The PDK used here is ASAP7 with modified .lib files: the timing, capacitance and power values were changed, while the .lef, .gds and wire RC files are unchanged. All results below are for the modified .lib, and differ from what the original PDK gives.

[src/rtl/wb_arbiter_pkg.sv]
// Shared constants and the writeback-entry type used by the arbiter and its load FIFO.
package wb_arbiter_pkg;
    localparam int DATA_W = 16;
    localparam int ADDR_W = 5;
    localparam int NREG   = 1 << ADDR_W;
    localparam logic [ADDR_W-1:0] REG_ZERO = '0;

    typedef struct packed {
        logic              valid;
        logic              kill;
        logic [ADDR_W-1:0] rd;
        logic [DATA_W-1:0] data;
    } wb_entry_t;
endpackage

[src/rtl/wb_arbiter_if.sv]
// Bus between the ALU/load producers, the register-bank write port and decode's busy scoreboard.
interface wb_arbiter_if;
    import wb_arbiter_pkg::*;

    logic              alu_valid;
    logic [ADDR_W-1:0] alu_rd;
    logic [DATA_W-1:0] alu_data;
    logic              mem_valid;
    logic              mem_ready;
    logic [ADDR_W-1:0] mem_rd;
    logic [DATA_W-1:0] mem_data;
    logic [ADDR_W-1:0] RW_dm_1;
    logic [DATA_W-1:0] ans_dm_1;
    logic              wb_we;
    logic [NREG-1:0]   busy;

    modport master (
        output alu_valid, alu_rd, alu_data, mem_valid, mem_rd, mem_data,
        input  mem_ready, RW_dm_1, ans_dm_1, wb_we, busy
    );

    modport slave (
        input  alu_valid, alu_rd, alu_data, mem_valid, mem_rd, mem_data,
        output mem_ready, RW_dm_1, ans_dm_1, wb_we, busy
    );
endinterface

[src/rtl/wb_arbiter_fifo.sv]
// Load-result FIFO with per-entry kill-by-rd; killed entries keep their slot until popped.
module wb_fifo
    import wb_arbiter_pkg::*;
#(
    parameter int DEPTH = 2
) (
    input  logic                          clk,
    input  logic                          rst,
    input  logic                          push_i,
    input  logic [ADDR_W-1:0]             push_rd_i,
    input  logic [DATA_W-1:0]             push_data_i,
    input  logic                          pop_i,
    input  logic                          kill_i,
    input  logic [ADDR_W-1:0]             kill_rd_i,
    output wb_entry_t                     head_o,
    output logic                          full_o,
    output logic                          empty_o,
    output logic [DEPTH-1:0]              ent_vld_o,
    output logic [DEPTH-1:0]              ent_kill_o,
    output logic [DEPTH-1:0][ADDR_W-1:0]  ent_rd_o
);
    localparam int PW = (DEPTH > 1) ? $clog2(DEPTH) : 1;

    wb_entry_t [DEPTH-1:0] ent_q;
    logic [PW-1:0]         rd_ptr_q, wr_ptr_q;
    logic [PW:0]           cnt_q;

    always_ff @(posedge clk or posedge rst) begin
        if (rst) begin
            ent_q    <= '0;
            rd_ptr_q <= '0;
            wr_ptr_q <= '0;
            cnt_q    <= '0;
        end else begin
            // Kill is applied first so a same-cycle push (never matching) is unaffected.
            for (int i = 0; i < DEPTH; i++) begin
                if (kill_i && ent_q[i].valid && ent_q[i].rd == kill_rd_i)
                    ent_q[i].kill <= 1'b1;
            end
            if (pop_i) begin
                ent_q[rd_ptr_q].valid <= 1'b0;
                rd_ptr_q              <= rd_ptr_q + PW'(1);
            end
            if (push_i) begin
                ent_q[wr_ptr_q] <= '{valid: 1'b1, kill: 1'b0, rd: push_rd_i, data: push_data_i};
                wr_ptr_q        <= wr_ptr_q + PW'(1);
            end
            case ({push_i, pop_i})
                2'b10:   cnt_q <= cnt_q + (PW+1)'(1);
                2'b01:   cnt_q <= cnt_q - (PW+1)'(1);
                default: cnt_q <= cnt_q;
            endcase
        end
    end

    assign head_o  = ent_q[rd_ptr_q];
    assign full_o  = (cnt_q == (PW+1)'(DEPTH));
    assign empty_o = (cnt_q == '0);

    always_comb begin
        for (int i = 0; i < DEPTH; i++) begin
            ent_vld_o[i]  = ent_q[i].valid;
            ent_kill_o[i] = ent_q[i].kill;
            ent_rd_o[i]   = ent_q[i].rd;
        end
    end
endmodule

[src/rtl/wb_arbiter.sv]
// Writeback arbiter: ALU results win the bank port, loads bypass or queue, busy tracks queued loads.
module wb_arbiter
    import wb_arbiter_pkg::*;
#(
    parameter int DEPTH = 2
) (
    input  logic        clk,
    input  logic        rst,
    wb_arbiter_if.slave bus
);
    wb_entry_t                    head;
    logic                         full, empty;
    logic [DEPTH-1:0]             ent_vld, ent_kill;
    logic [DEPTH-1:0][ADDR_W-1:0] ent_rd;

    logic              alu_win, accept, mem_live, push, pop;
    logic [ADDR_W-1:0] rw_d, rw_q;
    logic [DATA_W-1:0] ans_d, ans_q;
    logic              we_d, we_q;
    logic [NREG-1:0]   busy_d;

    wb_fifo #(.DEPTH(DEPTH)) u_fifo (
        .clk         (clk),
        .rst         (rst),
        .push_i      (push),
        .push_rd_i   (bus.mem_rd),
        .push_data_i (bus.mem_data),
        .pop_i       (pop),
        .kill_i      (alu_win),
        .kill_rd_i   (bus.alu_rd),
        .head_o      (head),
        .full_o      (full),
        .empty_o     (empty),
        .ent_vld_o   (ent_vld),
        .ent_kill_o  (ent_kill),
        .ent_rd_o    (ent_rd)
    );

    always_comb begin
        alu_win  = bus.alu_valid && (bus.alu_rd != REG_ZERO);
        accept   = bus.mem_valid && !full;
        // A same-rd load in the ALU's cycle is older and would be overwritten: drop it.
        mem_live = accept && (bus.mem_rd != REG_ZERO) &&
                   !(alu_win && bus.mem_rd == bus.alu_rd);
        push  = 1'b0;
        pop   = 1'b0;
        rw_d  = REG_ZERO;
        ans_d = '0;
        we_d  = 1'b0;
        if (alu_win) begin
            rw_d  = bus.alu_rd;
            ans_d = bus.alu_data;
            we_d  = 1'b1;
            push  = mem_live;
        end else if (!empty) begin
            pop  = 1'b1;
            push = mem_live;
            if (head.valid && !head.kill) begin
                rw_d  = head.rd;
                ans_d = head.data;
                we_d  = 1'b1;
            end
        end else if (mem_live) begin
            rw_d  = bus.mem_rd;
            ans_d = bus.mem_data;
            we_d  = 1'b1;
        end
    end

    always_ff @(posedge clk or posedge rst) begin
        if (rst) begin
            rw_q  <= REG_ZERO;
            ans_q <= '0;
            we_q  <= 1'b0;
        end else begin
            rw_q  <= rw_d;
            ans_q <= ans_d;
            we_q  <= we_d;
        end
    end

    always_comb begin
        busy_d = '0;
        for (int i = 0; i < DEPTH; i++) begin
            if (ent_vld[i] && !ent_kill[i])
                busy_d[ent_rd[i]] = 1'b1;
        end
        busy_d[0] = 1'b0;
    end

    assign bus.mem_ready = !full;
    assign bus.RW_dm_1   = rw_q;
    assign bus.ans_dm_1  = ans_q;
    assign bus.wb_we     = we_q;
    assign bus.busy      = busy_d;
endmodule

[src/flat_wrapper.sv]
// flat-port wrapper written by rule: the top's interface ports become plain ports
module wb_arbiter_flat import wb_arbiter_pkg::*;
#(
    parameter int DEPTH = 2
)
  (clk, rst, bus_alu_valid, bus_alu_rd, bus_alu_data, bus_mem_valid, bus_mem_rd, bus_mem_data, bus_mem_ready, bus_RW_dm_1, bus_ans_dm_1, bus_wb_we, bus_busy);
  wb_arbiter_if bus_i ();
  input  logic clk;
  input  logic rst;
  input wire logic [$bits(bus_i.alu_valid)-1:0] bus_alu_valid;
  input wire logic [$bits(bus_i.alu_rd)-1:0] bus_alu_rd;
  input wire logic [$bits(bus_i.alu_data)-1:0] bus_alu_data;
  input wire logic [$bits(bus_i.mem_valid)-1:0] bus_mem_valid;
  input wire logic [$bits(bus_i.mem_rd)-1:0] bus_mem_rd;
  input wire logic [$bits(bus_i.mem_data)-1:0] bus_mem_data;
  output wire logic [$bits(bus_i.mem_ready)-1:0] bus_mem_ready;
  output wire logic [$bits(bus_i.RW_dm_1)-1:0] bus_RW_dm_1;
  output wire logic [$bits(bus_i.ans_dm_1)-1:0] bus_ans_dm_1;
  output wire logic [$bits(bus_i.wb_we)-1:0] bus_wb_we;
  output wire logic [$bits(bus_i.busy)-1:0] bus_busy;
  assign bus_i.alu_valid = bus_alu_valid;
  assign bus_i.alu_rd = bus_alu_rd;
  assign bus_i.alu_data = bus_alu_data;
  assign bus_i.mem_valid = bus_mem_valid;
  assign bus_i.mem_rd = bus_mem_rd;
  assign bus_i.mem_data = bus_mem_data;
  assign bus_mem_ready = bus_i.mem_ready;
  assign bus_RW_dm_1 = bus_i.RW_dm_1;
  assign bus_ans_dm_1 = bus_i.ans_dm_1;
  assign bus_wb_we = bus_i.wb_we;
  assign bus_busy = bus_i.busy;
  wb_arbiter #(.DEPTH(DEPTH)) u_core (.clk(clk), .rst(rst), .bus(bus_i));
endmodule
[config.mk]
export PLATFORM = asap7
export DESIGN_NAME = wb_arbiter_flat
export DESIGN_NICKNAME = d
export VERILOG_FILES = /design/src/rtl/wb_arbiter_pkg.sv /design/src/rtl/wb_arbiter_if.sv /design/src/rtl/wb_arbiter_fifo.sv /design/src/rtl/wb_arbiter.sv /design/src/flat_wrapper.sv
export SDC_FILE = /design/constraint.sdc
export NUM_CORES = 1
export LEC_CHECK = 0
export BC_NLDM_LIB_FILES = /design/modified/asap7sc7p5t_AO_RVT_FF_nldm_211120.lib /design/modified/asap7sc7p5t_INVBUF_RVT_FF_nldm_220122.lib /design/modified/asap7sc7p5t_OA_RVT_FF_nldm_211120.lib /design/modified/asap7sc7p5t_SIMPLE_RVT_FF_nldm_211120.lib /design/modified/asap7sc7p5t_SEQ_RVT_FF_nldm_220123.lib
export BUFFER_PORTS_ARGS = -buffer_cell BUFx4_ASAP7_75t_R
export CAP_MARGIN = 0
export CORE_MARGIN = 1.2
export CORE_UTILIZATION = 62
export CORNER = BC
export CTS_BUF_LIST = BUFx4_ASAP7_75t_R BUFx8_ASAP7_75t_R
export DETAILED_ROUTE_END_ITERATION = 10
export PLACE_DENSITY = 0.9
export SLEW_MARGIN = 20
export SYNTH_ARGS = -nofsm -noshare
export SYNTH_HDL_FRONTEND = slang
export SYNTH_SLANG_ARGS = --single-unit
[constraint.sdc]
# times in ps, capacitances in fF
create_clock -name clk -period 450 [get_ports clk]
set_input_delay 90 -clock clk [delete_from_list [all_inputs] [get_ports clk]]
set_output_delay 90 -clock clk [all_outputs]
set_load 0.5 [all_outputs]
[asap7_excerpts/config.mk]
# From asap7/config.mk (excerpt)
# A value set with ?= is a default, which the design's own settings replace.
export DONT_USE_CELLS          = *x1p*_ASAP7* *xp*_ASAP7*
export DONT_USE_CELLS          += SDF* ICG*
export IO_PLACER_H             ?= M4
export IO_PLACER_V             ?= M5
export MIN_ROUTING_LAYER       ?= M2
export MIN_CLK_ROUTING_LAYER   ?= M4
export MAX_ROUTING_LAYER       ?= M7
[asap7_excerpts/tech.lef]
# From asap7/lef/asap7_tech_1x_201209.lef (excerpt)
LAYER M1
  TYPE ROUTING ;
  DIRECTION VERTICAL ;
  PITCH 0.036 ;
  WIDTH 0.018 ;
END M1
LAYER M2
  TYPE ROUTING ;
  DIRECTION HORIZONTAL ;
  WIDTH 0.018 ;
  PITCH 0.045 0.036 ;
END M2
LAYER M3
  TYPE ROUTING ;
  DIRECTION VERTICAL ;
  PITCH 0.036 ;
  WIDTH 0.018 ;
END M3
LAYER M4
  TYPE ROUTING ;
  DIRECTION HORIZONTAL ;
  PITCH 0.048 ;
  WIDTH 0.024 ;
END M4
LAYER M5
  TYPE ROUTING ;
  DIRECTION VERTICAL ;
  PITCH 0.048 ;
  WIDTH 0.024 ;
END M5
LAYER M6
  TYPE ROUTING ;
  DIRECTION HORIZONTAL ;
  PITCH 0.064 ;
  WIDTH 0.032 ;
END M6
LAYER M7
  TYPE ROUTING ;
  DIRECTION VERTICAL ;
  PITCH 0.064 ;
  WIDTH 0.032 ;
  TYPE ROUTING ;
  DIRECTION VERTICAL ;
END M7
# From asap7/lef/asap7sc7p5t_28_R_1x_220121a.lef (excerpt)
SITE asap7sc7p5t
  CLASS CORE ;
  SIZE 0.054 BY 0.270 ;
END asap7sc7p5t
[asap7_excerpts/setRC.tcl]
# From asap7/setRC.tcl (excerpt)
# Resistance in kohm and capacitance in fF, per um of wire. Final timing uses extracted values instead.
set_layer_rc -layer M2 -resistance 4.62311E-02 -capacitance 1.84542E-01
set_layer_rc -layer M3 -resistance 3.63251E-02 -capacitance 1.53955E-01
set_layer_rc -layer M4 -resistance 2.03083E-02 -capacitance 1.89434E-01
set_layer_rc -layer M5 -resistance 1.93005E-02 -capacitance 1.71593E-01
set_layer_rc -layer M6 -resistance 1.18619E-02 -capacitance 1.76146E-01
set_layer_rc -layer M7 -resistance 1.25311E-02 -capacitance 1.47030E-01
set_wire_rc -signal -resistance 3.23151E-02 -capacitance 1.73323E-01
set_wire_rc -clock -resistance 5.13971E-02 -capacitance 1.44549E-01
[asap7_excerpts/modified/cells.lib]
/* modified .lib: these are not the original PDK's values */
/* An excerpt, not the whole library; the values are the modified ones that the flow read. It holds,
   for a selection of cell families, the type with the most instances after synthesis (run 1). Some
   cells of the worst setup path after synthesis (run 1) are included. Some of that path's arcs have
   their delay table, with only the index points near the path's slews and loads. Of an arc's
   conditions, only those that set its delay on the path are kept. The other tables are samples, cut
   to their first index points. Units and nominal conditions, the same in each file, are given once.
   Other cells, attributes and tables are omitted. */
/* /design/modified/asap7sc7p5t_AO_RVT_FF_nldm_211120.lib (modified) */
library (asap7sc7p5t_AO_RVT_FF_nldm_211120) {
  delay_model : table_lookup;
  capacitive_load_unit (1,ff);
  leakage_power_unit : "1pW";
  time_unit : "1ps";
  voltage_unit : "1V";
  nom_voltage : 0.77;
  lu_table_template (delay_template_7x7_x1) {
    variable_1 : input_net_transition;
    variable_2 : total_output_net_capacitance;
  }
  power_lut_template (power_template_7x7_x1) {
    variable_1 : input_transition_time;
    variable_2 : total_output_net_capacitance;
  }
  cell (AO21x1_ASAP7_75t_R) {
    area : 0.08748;
    leakage_power () {
      value : 47.5688;
    }
    pin (Y) {
      direction : output;
      function : "(A1 * A2) + (B)";
      internal_power () {
        related_pin : "B";
        when : "(!A1 * !A2)";
        rise_power (power_template_7x7_x1) {
          index_1 ("5, 10");
          index_2 ("0.72, 1.44, 2.88");
          values ( \
            "0.232933, 0.243891, 0.253394", \
            "0.221748, 0.230765, 0.240602" \
          );
        }
      }
    }
    pin (A1) {
      direction : input;
      capacitance : 0.700609;
    }
    pin (A2) {
      direction : input;
      capacitance : 0.716615;
    }
    pin (B) {
      direction : input;
      capacitance : 0.716943;
    }
  }
  cell (AO221x2_ASAP7_75t_R) {
    area : 0.16038;
    pin (Y) {
      direction : output;
      function : "(A1 * A2) + (B1 * B2) + (C)";
      timing () {
        related_pin : "C";
        timing_sense : positive_unate;
        timing_type : combinational;
        when : "(A1 * !A2 * !B1 * !B2)";
        cell_rise (delay_template_7x7_x1) {
          index_1 ("5, 10");
          index_2 ("1.44, 2.88, 5.76");
          values ( \
            "14.526, 16.7881, 20.6944", \
            "15.9838, 18.242, 22.2038" \
          );
        }
      }
    }
    pin (A1) {
      direction : input;
      capacitance : 0.592057;
    }
    pin (A2) {
      direction : input;
      capacitance : 0.553055;
    }
    pin (B1) {
      direction : input;
      capacitance : 0.644811;
    }
    pin (B2) {
      direction : input;
      capacitance : 0.606958;
    }
    pin (C) {
      direction : input;
      capacitance : 0.603418;
    }
  }
}
/* /design/modified/asap7sc7p5t_INVBUF_RVT_FF_nldm_220122.lib (modified) */
library (asap7sc7p5t_INVBUF_RVT_FF_nldm_211120) {
  lu_table_template (delay_template_7x7_x1) {
    variable_1 : input_net_transition;
    variable_2 : total_output_net_capacitance;
  }
  cell (BUFx3_ASAP7_75t_R) {
    area : 0.08748;
    leakage_power () {
      value : 103.067;
    }
    pin (Y) {
      direction : output;
      function : "A";
    }
    pin (A) {
      direction : input;
      capacitance : 0.929307;
    }
  }
  cell (BUFx6f_ASAP7_75t_R) {
    area : 0.1458;
    pin (Y) {
      direction : output;
      function : "A";
      timing () {
        related_pin : "A";
        timing_sense : positive_unate;
        timing_type : combinational;
        cell_rise (delay_template_7x7_x1) {
          index_1 ("10, 20, 40");
          index_2 ("5.76, 11.52");
          values ( \
            "13.4341, 16.1423", \
            "15.8101, 18.53", \
            "19.0847, 21.8728" \
          );
        }
      }
    }
    pin (A) {
      direction : input;
      capacitance : 1.78643;
    }
  }
  cell (INVx1_ASAP7_75t_R) {
    area : 0.04374;
    leakage_power () {
      value : 20.222;
    }
    pin (Y) {
      direction : output;
      function : "!A";
      timing () {
        related_pin : "A";
        timing_sense : negative_unate;
        timing_type : combinational;
        cell_rise (delay_template_7x7_x1) {
          index_1 ("5, 10");
          index_2 ("0.72, 1.44, 2.88");
          values ( \
            "4.32437, 5.96865, 9.18842", \
            "5.55498, 7.36882, 10.5741" \
          );
        }
      }
    }
    pin (A) {
      direction : input;
      capacitance : 0.902505;
    }
  }
}
/* /design/modified/asap7sc7p5t_OA_RVT_FF_nldm_211120.lib (modified) */
library (asap7sc7p5t_OA_RVT_FF_nldm_211120) {
  lu_table_template (delay_template_7x7_x1) {
    variable_1 : input_net_transition;
    variable_2 : total_output_net_capacitance;
  }
  cell (OA211x2_ASAP7_75t_R) {
    area : 0.11664;
    leakage_power () {
      value : 99.9817;
    }
    pin (Y) {
      direction : output;
      function : "(A1 * B * C) + (A2 * B * C)";
      timing () {
        related_pin : "B";
        timing_sense : positive_unate;
        timing_type : combinational;
        when : "(A1 * !A2 * C)";
        cell_rise (delay_template_7x7_x1) {
          index_1 ("5, 10");
          index_2 ("1.44, 2.88");
          values ( \
            "16.9875, 19.4302", \
            "17.854, 20.2959" \
          );
        }
      }
    }
    pin (A1) {
      direction : input;
      capacitance : 0.579048;
    }
    pin (A2) {
      direction : input;
      capacitance : 0.610348;
    }
    pin (B) {
      direction : input;
      capacitance : 0.467608;
    }
    pin (C) {
      direction : input;
      capacitance : 0.478569;
    }
  }
}
/* /design/modified/asap7sc7p5t_SIMPLE_RVT_FF_nldm_211120.lib (modified) */
library (asap7sc7p5t_SIMPLE_RVT_FF_nldm_250407) {
  lu_table_template (delay_template_7x7) {
    variable_1 : input_net_transition;
    variable_2 : total_output_net_capacitance;
  }
  power_lut_template (power_template_7x7) {
    variable_1 : input_transition_time;
    variable_2 : total_output_net_capacitance;
  }
  cell (AND3x1_ASAP7_75t_R) {
    area : 0.08748;
    cell_leakage_power : 39.979;
    leakage_power () {
      value : 39.979;
    }
    pin (Y) {
      direction : output;
      function : "(A * B * C)";
      internal_power () {
        related_pin : "C";
        rise_power (power_template_7x7) {
          index_1 ("5, 10");
          index_2 ("0.72, 1.44");
          values ( \
            "0.358504, 0.368239", \
            "0.347933, 0.357563" \
          );
        }
      }
    }
    pin (A) {
      direction : input;
      capacitance : 0.836252;
    }
    pin (B) {
      direction : input;
      capacitance : 0.783932;
    }
    pin (C) {
      direction : input;
      capacitance : 0.826134;
    }
  }
  cell (AND4x2_ASAP7_75t_R) {
    area : 0.11664;
    pin (Y) {
      direction : output;
      function : "(A * B * C * D)";
      timing () {
        related_pin : "A";
        timing_sense : positive_unate;
        timing_type : combinational;
        cell_rise (delay_template_7x7) {
          index_1 ("5, 10, 20");
          index_2 ("1.44, 2.88, 5.76");
          values ( \
            "33.3791, 37.9656, 45.421", \
            "35.0258, 39.6071, 47.063", \
            "38.7174, 43.29, 50.7329" \
          );
        }
      }
    }
    pin (A) {
      direction : input;
      capacitance : 0.840765;
    }
    pin (B) {
      direction : input;
      capacitance : 0.785462;
    }
    pin (C) {
      direction : input;
      capacitance : 0.78255;
    }
    pin (D) {
      direction : input;
      capacitance : 0.805245;
    }
  }
  cell (NAND2x1_ASAP7_75t_R) {
    area : 0.08748;
    cell_leakage_power : 40.8928;
    leakage_power () {
      value : 40.8928;
    }
    pin (Y) {
      direction : output;
      function : "(!A) + (!B)";
    }
    pin (A) {
      direction : input;
      capacitance : 1.44583;
    }
    pin (B) {
      direction : input;
      capacitance : 1.44794;
    }
  }
  cell (NAND2x2_ASAP7_75t_R) {
    area : 0.1458;
    pin (Y) {
      direction : output;
      function : "(!A) + (!B)";
      timing () {
        related_pin : "B";
        timing_sense : negative_unate;
        timing_type : combinational;
        cell_rise (delay_template_7x7) {
          index_1 ("10, 20");
          index_2 ("1.44, 2.88");
          values ( \
            "11.0129, 13.9582", \
            "14.1367, 18.0211" \
          );
        }
      }
    }
    pin (A) {
      direction : input;
      capacitance : 2.81278;
    }
    pin (B) {
      direction : input;
      capacitance : 2.97716;
    }
  }
  cell (NOR2x1_ASAP7_75t_R) {
    area : 0.08748;
    cell_leakage_power : 29.8174;
    leakage_power () {
      value : 29.8174;
    }
    pin (Y) {
      direction : output;
      function : "(!A * !B)";
      timing () {
        related_pin : "A";
        timing_sense : negative_unate;
        timing_type : combinational;
        cell_rise (delay_template_7x7) {
          index_1 ("5, 10, 20");
          index_2 ("0.72, 1.44");
          values ( \
            "5.76612, 7.3715", \
            "6.80184, 8.45846", \
            "8.13618, 10.1113" \
          );
        }
      }
    }
    pin (A) {
      direction : input;
      capacitance : 1.28554;
    }
    pin (B) {
      direction : input;
      capacitance : 1.30294;
    }
  }
  cell (OR5x1_ASAP7_75t_R) {
    area : 0.11664;
    cell_leakage_power : 47.7964;
    leakage_power () {
      value : 47.7964;
    }
    pin (Y) {
      direction : output;
      function : "(A) + (B) + (C) + (D) + (E)";
    }
    pin (A) {
      direction : input;
      capacitance : 0.595707;
    }
    pin (B) {
      direction : input;
      capacitance : 0.548602;
    }
    pin (C) {
      direction : input;
      capacitance : 0.546498;
    }
    pin (D) {
      direction : input;
      capacitance : 0.546924;
    }
    pin (E) {
      direction : input;
      capacitance : 0.589731;
    }
  }
  cell (OR5x2_ASAP7_75t_R) {
    area : 0.13122;
    pin (Y) {
      direction : output;
      function : "(A) + (B) + (C) + (D) + (E)";
      timing () {
        related_pin : "E";
        timing_sense : positive_unate;
        timing_type : combinational;
        cell_fall (delay_template_7x7) {
          index_1 ("5, 10, 20");
          index_2 ("1.44, 2.88, 5.76");
          values ( \
            "34.1064, 37.2595, 42.2966", \
            "34.8735, 38.0265, 43.0596", \
            "36.1405, 39.2917, 44.3302" \
          );
        }
      }
    }
    pin (A) {
      direction : input;
      capacitance : 0.595626;
    }
    pin (B) {
      direction : input;
      capacitance : 0.54867;
    }
    pin (C) {
      direction : input;
      capacitance : 0.546582;
    }
    pin (D) {
      direction : input;
      capacitance : 0.546451;
    }
    pin (E) {
      direction : input;
      capacitance : 0.590523;
    }
  }
  cell (TIEHIx1_ASAP7_75t_R) {
    area : 0.04374;
    cell_leakage_power : 0.605392;
    leakage_power () {
      value : 0.605392;
    }
    pin (H) {
      direction : output;
      function : "1";
    }
  }
  cell (XOR2x2_ASAP7_75t_R) {
    area : 0.16038;
    cell_leakage_power : 118.29;
    leakage_power () {
      value : 118.29;
    }
    pin (Y) {
      direction : output;
      function : "(A * !B) + (!A * B)";
      timing () {
        related_pin : "A";
        timing_sense : non_unate;
        timing_type : combinational;
        cell_rise (delay_template_7x7) {
          index_1 ("5, 10");
          index_2 ("1.44, 2.88");
          values ( \
            "30.7469, 34.188", \
            "32.7, 36.1466" \
          );
        }
      }
    }
    pin (A) {
      direction : input;
      capacitance : 1.29457;
    }
    pin (B) {
      direction : input;
      capacitance : 1.40626;
    }
  }
}
/* /design/modified/asap7sc7p5t_SEQ_RVT_FF_nldm_220123.lib (modified) */
library (asap7sc7p5t_SEQ_RVT_FF_nldm_220123) {
  lu_table_template (delay_template_7x7) {
    variable_1 : input_net_transition;
    variable_2 : total_output_net_capacitance;
  }
  power_lut_template (passive_power_template_7x1) {
    variable_1 : input_transition_time;
  }
  cell (DFFASRHQNx1_ASAP7_75t_R) {
    area : 0.37908;
    leakage_power () {
      value : 177.324;
    }
    pin (QN) {
      direction : output;
      function : "IQN";
      timing () {
        related_pin : "CLK";
        timing_sense : non_unate;
        timing_type : rising_edge;
        cell_rise (delay_template_7x7) {
          index_1 ("5, 10, 20");
          index_2 ("0.72, 1.44");
          values ( \
            "35.4661, 38.8568", \
            "36.9206, 40.321", \
            "39.5201, 42.9208" \
          );
        }
      }
    }
    pin (CLK) {
      direction : input;
      capacitance : 0.674224;
      internal_power () {
        when : "(!D * !RESETN * !SETN * !QN)";
        rise_power (passive_power_template_7x1) {
          index_1 ("5, 10, 20");
          values ( \
            "0.331155, 0.326363, 0.321722" \
          );
        }
      }
    }
    pin (D) {
      direction : input;
      capacitance : 0.835395;
    }
    pin (RESETN) {
      direction : input;
      capacitance : 1.0759;
    }
    pin (SETN) {
      direction : input;
      capacitance : 1.56038;
    }
    ff (IQN,IQNN) {
      clear : "!SETN";
      clocked_on : "CLK";
      next_state : "!D";
      preset : "!RESETN";
    }
  }
}
The following results are with the modified .lib, not the original.
# Word-level counts from Yosys, hierarchy flattened
# Cells that the tools add are included.
# classes
n_lt_le_gt_ge,8
multipliers,0
muxes,35
eq_ne,6
bitwise_logic,1
n_addsub,4
n_reduce_logical,25
n_shift,0
div,0
# op_table
cell,count
46-bit bitwise mux,2
23-bit 2-to-1 mux,4
46-bit 2-to-1 mux,2
16-bit 2-to-1 mux,4
32-bit 2-to-1 mux,2
23-bit demux with 1-bit select,2
32-bit bitwise OR,1
5-bit 2-to-1 mux,4
1-bit logical AND,16
5-bit == test,3
5-bit by 6-bit less-than comparator with 1-bit output (second input constant),2
1-bit 2-to-1 mux,12
1-bit demux with 5-bit select,2
5-bit by 1-bit >= comparator with 1-bit output (second input constant),2
5-bit nonzero test,2
1-bit logical NOT,5
2-bit == test (second input constant),2
1-bit by 2-bit less-than comparator with 1-bit output (second input constant),2
2-bit one-hot mux with 2 select lines,1
1-bit adder (second input constant),2
2-bit by 1-bit adder with 2-bit output (second input constant),1
2-bit by 1-bit == test with 1-bit output (second input constant),1
1-bit >= comparator (second input constant),2
2-bit logical NOT,1
2 further kinds,2
# totals
ram_bits,0
mem_bits_ro,0
ff_bits,72
output_inout_bits,55
memories,0
elab_cells,93
latch_bits,0

# Logic depth before layout (Yosys ltp)
# Gate-level depths: netlist (run 1).
# logic_depth
word_depth,9
depth_mapped,7
depth_no_buf,5

# By module
# Synthesis (run 1) repeated with hierarchy kept, for this count alone.
# unflattened
hier_cells,475
hier_area_um2,65.581
# by_module_without_submodules
module,area_each_um2,n_inst,cells_each
wb_fifo,38.127,1,261
wb_arbiter,27.454,1,214

# Least setup slack after synthesis (run 1)
# OpenSTA, ideal clock, no wires.
# synth_timing
path_kind,input to register
from,in bus_alu_rd[4]
to,"reg u_core.rw_q[3], in the netlist u_core.bus.RW_dm_1[3]"
setup_ps,14.2
slack_ps,184.7
cell_stages,7
required_ps,435.8
path_buffers,2
arrival_time_ps,251.1
cell_sequence,OR5x2 > NAND2x2 > BUFx6f > AND4x2 > BUFx6f > OA211x2 > AO221x2
# synth_via
elab_chain_cells,8
# synth_lines
element,line,rtl
"start, declared",flat_wrapper.sv:11,input wire logic [$bits(bus_i.alu_rd)-1:0] bus_alu_rd;
5-bit nonzero test,wb_arbiter.sv:40,alu_win = bus.alu_valid && (bus.alu_rd != REG_ZERO);
1-bit logical AND,wb_arbiter.sv:40,
1-bit logical AND,wb_arbiter.sv:44,!(alu_win && bus.mem_rd == bus.alu_rd);
1-bit logical NOT,wb_arbiter.sv:44,
1-bit logical AND,wb_arbiter.sv:43,mem_live = accept && (bus.mem_rd != REG_ZERO) &&
5-bit 2-to-1 mux,wb_arbiter.sv:63,end else if (mem_live) begin
5-bit 2-to-1 mux,wb_arbiter.sv:55,end else if (!empty) begin
5-bit 2-to-1 mux (*),wb_arbiter.sv:50,if (alu_win) begin
via u_core.rw_d[3],wb_arbiter.sv:17,"logic [ADDR_W-1:0] rw_d, rw_q;"
"end signal, assigned",wb_arbiter.sv:76,rw_q <= rw_d;
"end, declared",wb_arbiter.sv:17,
# The timed path passes the listed nets; every way through them passes the cells marked *.
# A chain may end at the register's enable or synchronous reset.

# Worst setup path after layout (run 1)
# layout_timing
from,"reg u_core.u_fifo.ent_q, in the netlist u_core.u_fifo.ent_vld_o[0]"
to,out bus_busy[29]
# layout_via
elab_chain_cells,4
# layout_lines
element,line,rtl
"start, declared",wb_arbiter_fifo.sv:24,wb_entry_t [DEPTH-1:0] ent_q;
"start signal, assigned by index",wb_arbiter_fifo.sv:45,"ent_q[wr_ptr_q] <= '{valid: 1'b1, kill: 1'b0, rd: push_rd_i, data: push_data_i};"
1-bit logical AND (*),wb_arbiter.sv:85,if (ent_vld[i] && !ent_kill[i])
32-bit 2-to-1 mux (*),wb_arbiter.sv:85,
32-bit bitwise OR (no line),--,
32-bit 2-to-1 mux (*),wb_arbiter.sv:85,
"end, declared",flat_wrapper.sv:20,output wire logic [$bits(bus_i.busy)-1:0] bus_busy;
# Every way passes the cells marked *; elsewhere a longest branch is shown, timed or not.

# The excerpt's cells in the synthesized netlist (run 1)
# synth_cell_usage
cell,count,area_um2
INVx1,73,3.193
DFFASRHQNx1,72,27.294
AND3x1,70,6.124
AO21x1,64,5.599
NOR2x1,18,1.575
XOR2x2,15,2.406
BUFx3,12,1.050
NAND2x1,9,0.787
OA211x2,8,0.933
AO221x2,5,0.802
BUFx6f,3,0.437
NAND2x2,3,0.437
AND4x2,2,0.233
OR5x1,2,0.233
OR5x2,1,0.131
TIEHIx1,1,0.044
other types (14),79,9.944
all cells,437,61.221

# Slew, load and delay along the worst setup path after synthesis (run 1)
# OpenSTA, ideal clock, no wires.
# synth_path_start
path_kind,input to register
input_arrival_ps,90.0
# synth_path_arcs
cell,pins,edge_in_out,input_slew_ps,fanout,output_load_fF,cell_delay_ps
OR5x2,E to Y,fall to fall,0.0,3,4.43,39.2
NAND2x2,B to Y,fall to rise,19.5,2,2.36,16.4
BUFx6f,A to Y,rise to rise,18.4,10,9.30,17.1
AND4x2,A to Y,rise to rise,12.0,3,3.18,41.1
BUFx6f,A to Y,rise to rise,25.7,10,5.95,16.8
OA211x2,B to Y,rise to rise,9.1,1,0.60,16.3
AO221x2,C to Y,rise to rise,6.7,1,0.84,14.1
# synth_capture
arrival_time_ps,251.1
required_ps,435.8
slack_ps,184.7

The following results are with the modified .lib, not the original.
==> results.sh, run 1 <==
export IMPL_cpMaxStageDelayCell="AND3x1"
export IMPL_areaGrowthSynthToFinish_pct=26.1
export IMPL_path_max_fanout=8
export IMPL_path_delay_family="simple AND/OR/NAND/NOR gates"
export IMPL_route_m3_wl_um=700
export IMPL_peakVddDrop_mv=6.59
export IMPL_cp_cell_sequence="INVx1 -> AND2x2 -> AND3x1 -> AO22x1 -> BUFx4"
export IMPL_hpwl_mm=1.05
export IMPL_die_height_um=12.3
export IMPL_cts_buffers=9
export IMPL_cp_num_cells=5
export IMPL_status="completed"
export IMPL_p_leak_nw=28.4
export IMPL_cts_setup_buffers=0
export IMPL_wl_m2_um=446
export IMPL_vias=4993
export IMPL_hold_path_class="flip-flop to flip-flop"
export IMPL_fmax_mhz=3090
export IMPL_cts_buffer_depth=2
export IMPL_cts_tree="built"
export IMPL_synth_cell_types=30
export IMPL_crit_path_end_kind="primary output"
export IMPL_insertion_delay_ps=49
export IMPL_period_share_pct=71.9
export IMPL_wl_per_cell_um=2.16
export IMPL_drc=0
export IMPL_row_count=36
export IMPL_avgSynthCellArea_um2=0.140
export IMPL_grt_overflow_total=0
export IMPL_synth_seq_area_share_pct=44.6
export IMPL_hold_viol=0
export IMPL_setup_viol=0
export IMPL_crit_required_ps=360
export IMPL_drtAntennaViolNets=0
export IMPL_netlist_area_um2=61.2
export IMPL_drive_gt1_share_pct=30.2
export IMPL_skew_ps=4.14
export IMPL_diodes=0
export IMPL_cts_max_level=3
export IMPL_relSlewSlack_pct=55.4
export IMPL_nFillCells=446
export IMPL_report_final_slew_viol_count=0
export IMPL_worstSetupPathType="flip-flop to primary output"
export IMPL_final_area_um2=77.2
export IMPL_rsz0062_at_grt="false"
export IMPL_layout_min_cycle_time_ps=323
export IMPL_hold_depth=1
export IMPL_maxCapViolations=0
export IMPL_die_x_um=12.3
export IMPL_grt_pass1_wl_mm=2.28
export IMPL_wl_m4_um=238
export IMPL_die_area_um2=152
export IMPL_drt_iter0_markers=206
export IMPL_grt_max_degree=69
export IMPL_io_buffers=99
export IMPL_ys_seq_elements=72
export IMPL_syn_inst=437
export IMPL_core_area_um2=96.1
export IMPL_start_kind="flip-flop"
export IMPL_path_buf_inv=2
export IMPL_power_density_nw_per_um2=20500
export IMPL_drt_pass1_iter_count=4
export IMPL_final_nets=643
export IMPL_final_cells=674
export IMPL_dp_cells=656
export IMPL_finalPower_mw=1.59
export IMPL_arrival_ps=233
export IMPL_cts_root_buf="BUFx4"
export IMPL_cts_resized=0
export IMPL_gp_congestion=0.625
export IMPL_vias_per_cell=7.41
export IMPL_rr_worst_depth=4
export IMPL_numClockSinks=72
export IMPL_hold_buffers=0
export IMPL_drt_wl_total_mm=1.46
export IMPL_postPlaceCellArea_um2=74.5
export IMPL_pin_count=101
export IMPL_critPathMaxStageDelay_ps=50
export IMPL_tns_ps=0
export IMPL_worstMarginPinSlew_ps=143
export IMPL_cts_reportedPaths_clkPinSlew_ps=21
export IMPL_grt_total_usage_pct=11.6
export IMPL_grt_pass1_vias=4565
export IMPL_start_util_pct=63.7
export IMPL_ys_warnings_count=1
==> per-layer routing <==
metal | vias to the layer above | track usage [%] | share of wire [%]
M3 | 502 | 22.8 | 48
M5 | 2 | 3.67 | 4.9
M2 | 2614 | 26.3 | 31
M4 | 89 | 4.56 | 16
M6 | 0 | 0 | 0.14
M1 | 1786 | - | -
M7 | - | 0 | 0
==> worst register-to-register path, stage by stage, from the launching register on <==
cell and delay [ps]:
DFFASRHQNx1 41, BUFx3 35, INVx1 69, NAND2x2 103, AO32x1 36
==> area by class of cell <==
| cell class | instances | area, µm² | area share, % |
|---|---|---|---|
| clock buffers | 10 | 1.09 | 1.42 |
| clock inverters | 6 | 0.846 | 1.10 |
| inverters | 73 | 3.21 | 4.16 |
| multi-input cells | 263 | 28.3 | 36.7 |
| flip-flops and latches | 72 | 27.3 | 35.4 |
| well taps | 72 | 2.10 | 2.72 |
| tie cells | 73 | 3.19 | 4.14 |
| repair buffers | 105 | 11.2 | 14.5 |
==> final timing paths <==
path | from | to | slack, ps
setup / recovery | u_core.u_fifo.ent_vld_o[0]$_DFF_PP0_ | bus_busy[29] | 127
hold / removal | u_core.u_fifo.ent_vld_o[1]$_DFF_PP0_ | u_core.u_fifo.ent_vld_o[1]$_DFF_PP0_ | 38
setup reg to reg | u_core.u_fifo.wr_ptr_q$_DFFE_PP0P_ | u_core.u_fifo.ent_kill_o[1]$_DFF_PP0_ | 152
hold reg to reg | u_core.u_fifo.ent_vld_o[1]$_DFF_PP0_ | u_core.u_fifo.ent_vld_o[1]$_DFF_PP0_ | 38
max in group asynchronous | rst | u_core.u_fifo.ent_q[36]$_DFFE_PP0P_ | 310
min in group asynchronous | rst | u_core.u_fifo.cnt_q[1]$_DFFE_PP0P_ | 59
==> per-stage QoR <==
stage	hold slack, ps	setup slack [ps]	utilization, %
after floorplan	37.1	185	-
after global placement	38.0	110	77.6
after detailed placement	38.2	105	77.6
after CTS	38.2	130	79.6
after global routing	39.7	124	80.3
final	38.5	127	80.3
==> flip-flops by register name (all words and copies together), names as in the netlist <==
| signal | flops |
|---|---|
| u_core.bus.wb_we | 1 |
| u_core.u_fifo.ent_kill_o | 2 |
| u_core.u_fifo.ent_rd_o | 10 |
| u_core.u_fifo.cnt_q | 2 |
| u_core.u_fifo.ent_q | 32 |
| u_core.bus.ans_dm_1 | 16 |
| u_core.u_fifo.wr_ptr_q | 1 |
| u_core.bus.RW_dm_1 | 5 |
| u_core.u_fifo.ent_vld_o | 2 |
| u_core.u_fifo.rd_ptr_q | 1 |
==> Yosys cell counts <==
cell type    count  area [µm²]
AO221x2          5       0.802
OR5x2            1       0.131
INVx1           73        3.19
OA211x2          8       0.933
BUFx6f           3       0.437
NOR2x1          18        1.57
OA21x2           4       0.408
NAND2x2          3       0.437
XOR2x2          15        2.41
AO21x1          64        5.60
AND4x1           2       0.204
BUFx2           12       0.875
OR5x1            2       0.233
BUFx3           12        1.05
DFFASRHQNx1     72        27.3
XNOR2x2          2       0.321
TIELOx1          1      0.0437
NAND2x1          9       0.787
AND3x1          70        6.12
AND2x2           3       0.262
OR4x2            1       0.117
AND4x2           2       0.233
AO32x1           2       0.233
AO22x1          31        4.07
TIEHIx1          1      0.0437
AOI22x1          2       0.292
OR3x1            1      0.0875
OAI21x1          1       0.117
AO222x2         16        2.80
AOI21x1          1       0.117
==> kinds of logic (layout without fill, tap and decap cells) <==
kind of cell    after synthesis  after routing  synth area share [%]
compound gates              134            134                  25.1
simple gates                112            112                  16.6
flops                        72             72                  44.6
other cells                   2             73                 0.143
xor+xnor                     17             17                  4.45
buf+inv                     100            194                  9.07
==> layout by cell type, fill, tap and decap left out, types with 2 or more instances in the layout <==
cell type / Yosys / layout
INVx4: 0 / 2
AO22x1: 31 / 31
AO222x2: 16 / 16
INVx1: 73 / 72
NAND2x2: 3 / 3
AND4x1: 2 / 2
AND2x2: 3 / 3
AO21x1: 64 / 64
XOR2x2: 15 / 15
OR5x1: 2 / 2
BUFx3: 12 / 4
XNOR2x2: 2 / 2
BUFx4: 0 / 108
NAND2x1: 9 / 9
OA21x2: 4 / 4
INVx5: 0 / 2
OA211x2: 8 / 8
DFFASRHQNx1: 72 / 72
NOR2x1: 18 / 18
AND3x1: 70 / 70
TIEHIx1: 1 / 72
AO32x1: 2 / 2
AND4x2: 2 / 2
AO221x2: 5 / 5
AOI22x1: 2 / 2
==> power breakdown <==
group,switching [mW],internal [mW],total (mW)
sequential,0.0961,0.371,0.467
combinational,0.394,0.499,0.892
clock,0.128,0.0976,0.226
Note: power is estimated with default switching activity, not from simulation.
==> inputs of run 2 (changes only) <==
CORE_UTILIZATION = 57   (was 62)
PLACE_DENSITY = 0.84   (was 0.9)
clock period = 324 ps   (was 450 ps; I/O delays follow)
The following results are with the modified .lib, not the original.
==> results.sh, run 2 (synthesis results as in run 1) <==
export IMPL_cts_setup_buffers=0
export IMPL_diodes=0
export IMPL_setup_viol=0
export IMPL_pin_count=101
export IMPL_cts_buffers=9
export IMPL_peakVddDrop_mv=9.81
export IMPL_vias=4888
export IMPL_cts_max_level=3
export IMPL_arrival_ps=226
export IMPL_fmax_mhz=3440
export IMPL_largest_register_ff_count=32
export IMPL_vias_per_cell=7.20
export IMPL_die_area_um2=163
export IMPL_hpwl_mm=1.06
export IMPL_cpMaxStageDelayCell="AND3x1"
export IMPL_top_register="u_core.u_fifo.ent_q"
export IMPL_dp_cells=665
export IMPL_hold_buffers=0
export IMPL_drt_pass1_iter_count=4
export IMPL_report_final_slew_viol_count=0
export IMPL_gp_congestion=0.570
export IMPL_core_area_um2=103
export IMPL_areaGrowthSynthToFinish_pct=25.2
export IMPL_maxCapViolations=0
export IMPL_grt_overflow_total=0
export IMPL_final_area_um2=76.7
export IMPL_drive_gt1_share_pct=30.6
export IMPL_setup_ws_ps=33.3
export IMPL_final_cells=679
export IMPL_drt_iter0_markers=126
export IMPL_rsz0062_at_grt="false"
export IMPL_cp_cell_sequence="INVx1 -> AND2x2 -> AND3x1 -> AO22x1 -> BUFx4"
export IMPL_cts_reportedPaths_clkPinSlew_ps=20
export IMPL_cts_buffer_depth=2
export IMPL_row_count=37
export IMPL_p_leak_nw=28.2
export IMPL_worstMarginPinSlew_ps=151
export IMPL_start_kind="flip-flop"
export IMPL_drc=0
export IMPL_hold_viol=0
export IMPL_skew_ps=3.08
export IMPL_whs_ps=33.7
export IMPL_wl_per_cell_um=2.10
export IMPL_path_max_fanout=8
export IMPL_critPathMaxStageDelay_ps=48
export IMPL_drt_wl_total_mm=1.42
export IMPL_finalPower_mw=2.15
export IMPL_hold_path_class="input pin to flip-flop"
export IMPL_final_common_cell="BUFx4"
export IMPL_io_buffers=99
export IMPL_final_util_pct=74.4
export IMPL_numClockSinks=72
export IMPL_final_nets=648
export IMPL_die_height_um=12.8
export IMPL_pre_cts_ws_ps=39.6
export IMPL_die_x_um=12.8
export IMPL_relSlewSlack_pct=52.7
export IMPL_insertion_delay_ps=46
export IMPL_drtAntennaViolNets=0
export IMPL_tns_ps=0
export IMPL_grt_pass1_wl_mm=2.24
export IMPL_power_density_nw_per_um2=28100
export IMPL_nFillCells=523
export IMPL_crit_required_ps=259
export IMPL_status="completed"
export IMPL_grt_total_usage_pct=10.4
export IMPL_grt_pass1_vias=4552
export IMPL_period_share_pct=89.7
export IMPL_start_util_pct=59.4
export IMPL_grt_max_degree=39
export IMPL_cts_resized=0
export IMPL_final_cell_mix="108 x BUFx4, 72 x INVx1, 72 x DFFASRHQNx1, 72 x TIEHIx1, 70 x AND3x1"
export IMPL_crit_path_end_kind="primary output"
export IMPL_worstSetupPathType="flip-flop to primary output"
export IMPL_layout_min_cycle_time_ps=291
export IMPL_cts_tree="built"
export IMPL_cts_root_buf="BUFx4"
export IMPL_postPlaceCellArea_um2=75.3
## run 2: layout make-up
type	count	area [µm²]	area share, %
Sequential cell	72	27.3	35.6
Inverter	73	3.21	4.18
Clock buffer	10	1.09	1.43
Tie cell	73	3.19	4.16
Multi-Input combinational cell	263	28.3	36.9
Clock inverter	4	0.262	0.342
Timing Repair Buffer	110	11.2	14.6
Tap cell	74	2.16	2.81
## run 2: power breakdown
group	switching, mW	internal (mW)
logic	0.539	0.702
registers	0.134	0.517
clock network	0.142	0.118
total	0.815	1.34
## run 2: critical path: cells and delay by family, from the launching register on
family | cells | cell delay [ps]
DFF | 1 | 46
AOI/OAI and AO/OA | 1 | 25
buffers and inverters | 2 | 30
and+or+nand+nor | 2 | 78
## run 2: final timing paths
path / slack, ps / end / depth (start not counted) / start
setup reg to reg: 61 / u_core.u_fifo.ent_q[37]$_DFFE_PP0P_ / 6 / u_core.u_fifo.cnt_q[0]$_DFFE_PP0P_
hold reg to reg: 38 / u_core.u_fifo.ent_vld_o[0]$_DFF_PP0_ / 1 / u_core.u_fifo.ent_vld_o[0]$_DFF_PP0_
min in group asynchronous: 43 / u_core.u_fifo.ent_rd_o[8]$_DFFE_PP0P_ / 2 / rst
hold / removal: 34 / u_core.u_fifo.ent_q[11]$_DFFE_PP0P_ / 2 / bus_mem_data[11]
setup / recovery: 33 / bus_busy[30] / 5 / u_core.u_fifo.ent_vld_o[0]$_DFF_PP0_
max in group asynchronous: 196 / u_core.u_fifo.ent_vld_o[1]$_DFF_PP0_ / 3 / rst
## run 2: routing by layer
layer	GRT usage (%)	wire length, µm
M3	20.7	691
M5	3.34	65
M7	0	0
M4	2.76	178
M2	24.4	488
M6	0	0
==> inputs of run 3 (changes only) <==
CORE_UTILIZATION = 50   (was 57)
PLACE_DENSITY = 0.75   (was 0.84)
The following results are with the modified .lib, not the original.
==> results.sh, run 3 (synthesis results as in run 1) <==
export IMPL_status="completed"
export IMPL_hold_depth=2
export IMPL_cpMaxStageDelayCell="AND3x1"
export IMPL_critPathMaxStageDelay_ps=49
export IMPL_cts_setup_buffers=0
export IMPL_crit_path_end_kind="primary output"
export IMPL_setup_viol=0
export IMPL_start_kind="flip-flop"
export IMPL_diodes=0
export IMPL_path_max_fanout=8
export IMPL_final_cell_mix="108 x BUFx4, 72 x INVx1, 72 x DFFASRHQNx1, 72 x TIEHIx1, 70 x AND3x1"
export IMPL_hold_viol=0
export IMPL_final_nets=646
export IMPL_pre_cts_ws_ps=25.1
export IMPL_grt_pass1_wl_mm=2.29
export IMPL_drt_pass1_iter_count=4
export IMPL_whs_endpoint="u_core.u_fifo.ent_q[11]$_DFFE_PP0P_"
export IMPL_fmax_mhz=3380
export IMPL_grt_overflow_total=0
export IMPL_grt_total_usage_pct=9.61
export IMPL_ff2ff_setup_slack_ps=51
export IMPL_nFillCells=670
export IMPL_grt_max_degree=35
export IMPL_arrival_ps=231
export IMPL_final_common_cell="BUFx4"
export IMPL_r2r_end="u_core.u_fifo.ent_kill_o[0]$_DFF_PP0_"
export IMPL_cp_cell_sequence="INVx1 -> AND2x2 -> AND3x1 -> AO22x1 -> BUFx4"
export IMPL_start_util_pct=51.5
export IMPL_rr_worst_depth=5
export IMPL_cts_max_level=3
export IMPL_p_leak_nw=28.1
export IMPL_io_buffers=99
export IMPL_wl_per_cell_um=2.06
export IMPL_multi_input_area_um2=28.3
export IMPL_areaGrowthSynthToFinish_pct=25.6
export IMPL_peakVddDrop_mv=12.0
export IMPL_setup_ws_ps=28.3
export IMPL_vias_per_cell=7.11
export IMPL_cts_buffer_depth=2
export IMPL_dp_cells=669
export IMPL_drtAntennaViolNets=0
export IMPL_cts_reportedPaths_clkPinSlew_ps=20
export IMPL_die_area_um2=181
export IMPL_die_height_um=13.5
export IMPL_hold_path_class="input pin to flip-flop"
export IMPL_hp_start="bus_mem_data[11]"
export IMPL_core_area_um2=119
export IMPL_power_density_nw_per_um2=28100
export IMPL_worstSetupPathType="flip-flop to primary output"
export IMPL_vias=4864
export IMPL_rsz0062_at_grt="false"
export IMPL_drc=0
export IMPL_crit_required_ps=259
export IMPL_period_share_pct=91.3
export IMPL_cts_root_buf="BUFx4"
export IMPL_report_final_slew_viol_count=0
export IMPL_largest_register_ff_count=32
export IMPL_register_area_um2=27.3
export IMPL_hold_buffers=0
export IMPL_grt_pass1_vias=4552
export IMPL_skew_ps=3.41
export IMPL_hpwl_mm=1.04
export IMPL_finalPower_mw=2.16
export IMPL_cts_resized=0
export IMPL_numClockSinks=72
export IMPL_r2r_start="u_core.u_fifo.cnt_q[0]$_DFFE_PP0P_"
export IMPL_top_register="u_core.u_fifo.ent_q"
export IMPL_pin_count=101
export IMPL_die_x_um=13.5
export IMPL_drt_iter0_markers=136
export IMPL_worstMarginPinSlew_ps=128
export IMPL_cts_buffers=9
export IMPL_insertion_delay_ps=46
export IMPL_row_count=40
export IMPL_final_cells=684
export IMPL_drt_wl_total_mm=1.41
export IMPL_gp_congestion=0.587
export IMPL_maxCapViolations=0
export IMPL_relSlewSlack_pct=60.0
export IMPL_layout_min_cycle_time_ps=296
export IMPL_drive_gt1_share_pct=30.5
export IMPL_tns_ps=0
export IMPL_cts_tree="built"
[run 3: final cells by class]
class                   count  share of cell area (%)
inverters                  73                    4.17
clock inverters             5                   0.512
flip-flops and latches     72                    35.5
clock buffers              10                    1.42
repair buffers            108                    14.4
well taps                  80                    3.03
tie cells                  73                    4.15
multi-input cells         263                    36.8
[run 3: worst max-delay path by stage]
stage | endpoint | cells past startpoint | startpoint | slack, ps
after floorplan | u_core.bus.RW_dm_1[3]$_DFF_PP0_ | 7 | bus_alu_rd[4] | 84
final | bus_busy[11] | 5 | u_core.u_fifo.ent_vld_o[1]$_DFF_PP0_ | 28
after detailed placement | u_core.u_fifo.ent_kill_o[1]$_DFF_PP0_ | 6 | bus_alu_rd[4] | 25
after CTS | bus_busy[6] | 5 | u_core.u_fifo.ent_vld_o[1]$_DFF_PP0_ | 31
after global placement | u_core.u_fifo.ent_kill_o[0]$_DFF_PP0_ | 6 | bus_alu_rd[2] | 28
after global routing | bus_busy[10] | 5 | u_core.u_fifo.ent_vld_o[1]$_DFF_PP0_ | 23
[run 3: report_power, final]
group / total, mW / leakage [nW] / internal, mW / switching [mW]
logic: 1.24 / 19.7 / 0.701 / 0.537
registers: 0.647 / 7.62 / 0.516 / 0.131
clock network: 0.277 / 0.833 / 0.123 / 0.154
[run 3: critical path, delay by kind of cell, from the launching register on]
family / cells / cell delay, ps
AND/OR/NAND/NOR: 2 / 79
flip-flops: 1 / 47
AO/OA/AOI/OAI: 1 / 24
buffers and inverters: 2 / 31
[run 3: through the flow]
step	hold WS [ps]	util [%]	cell area, µm²
after floorplan	37.1	-	64.3
final	34.9	64.6	76.9
after detailed placement	38.7	63.4	75.4
after global placement	38.2	63.4	75.4
after CTS	33.3	64.6	76.9
after global routing	32.8	64.6	76.9
[run 3: layer usage]
layer	routed length (µm)	vias to the layer above	GRT usage (%)	share of wire [%]
M6	0	0	0	0
M5	59	0	2.70	4.2
M7	0	-	0	0
M1	-	1791	-	-
M2	498	2594	23.1	35
M4	173	78	2.56	12
M3	678	401	18.9	48
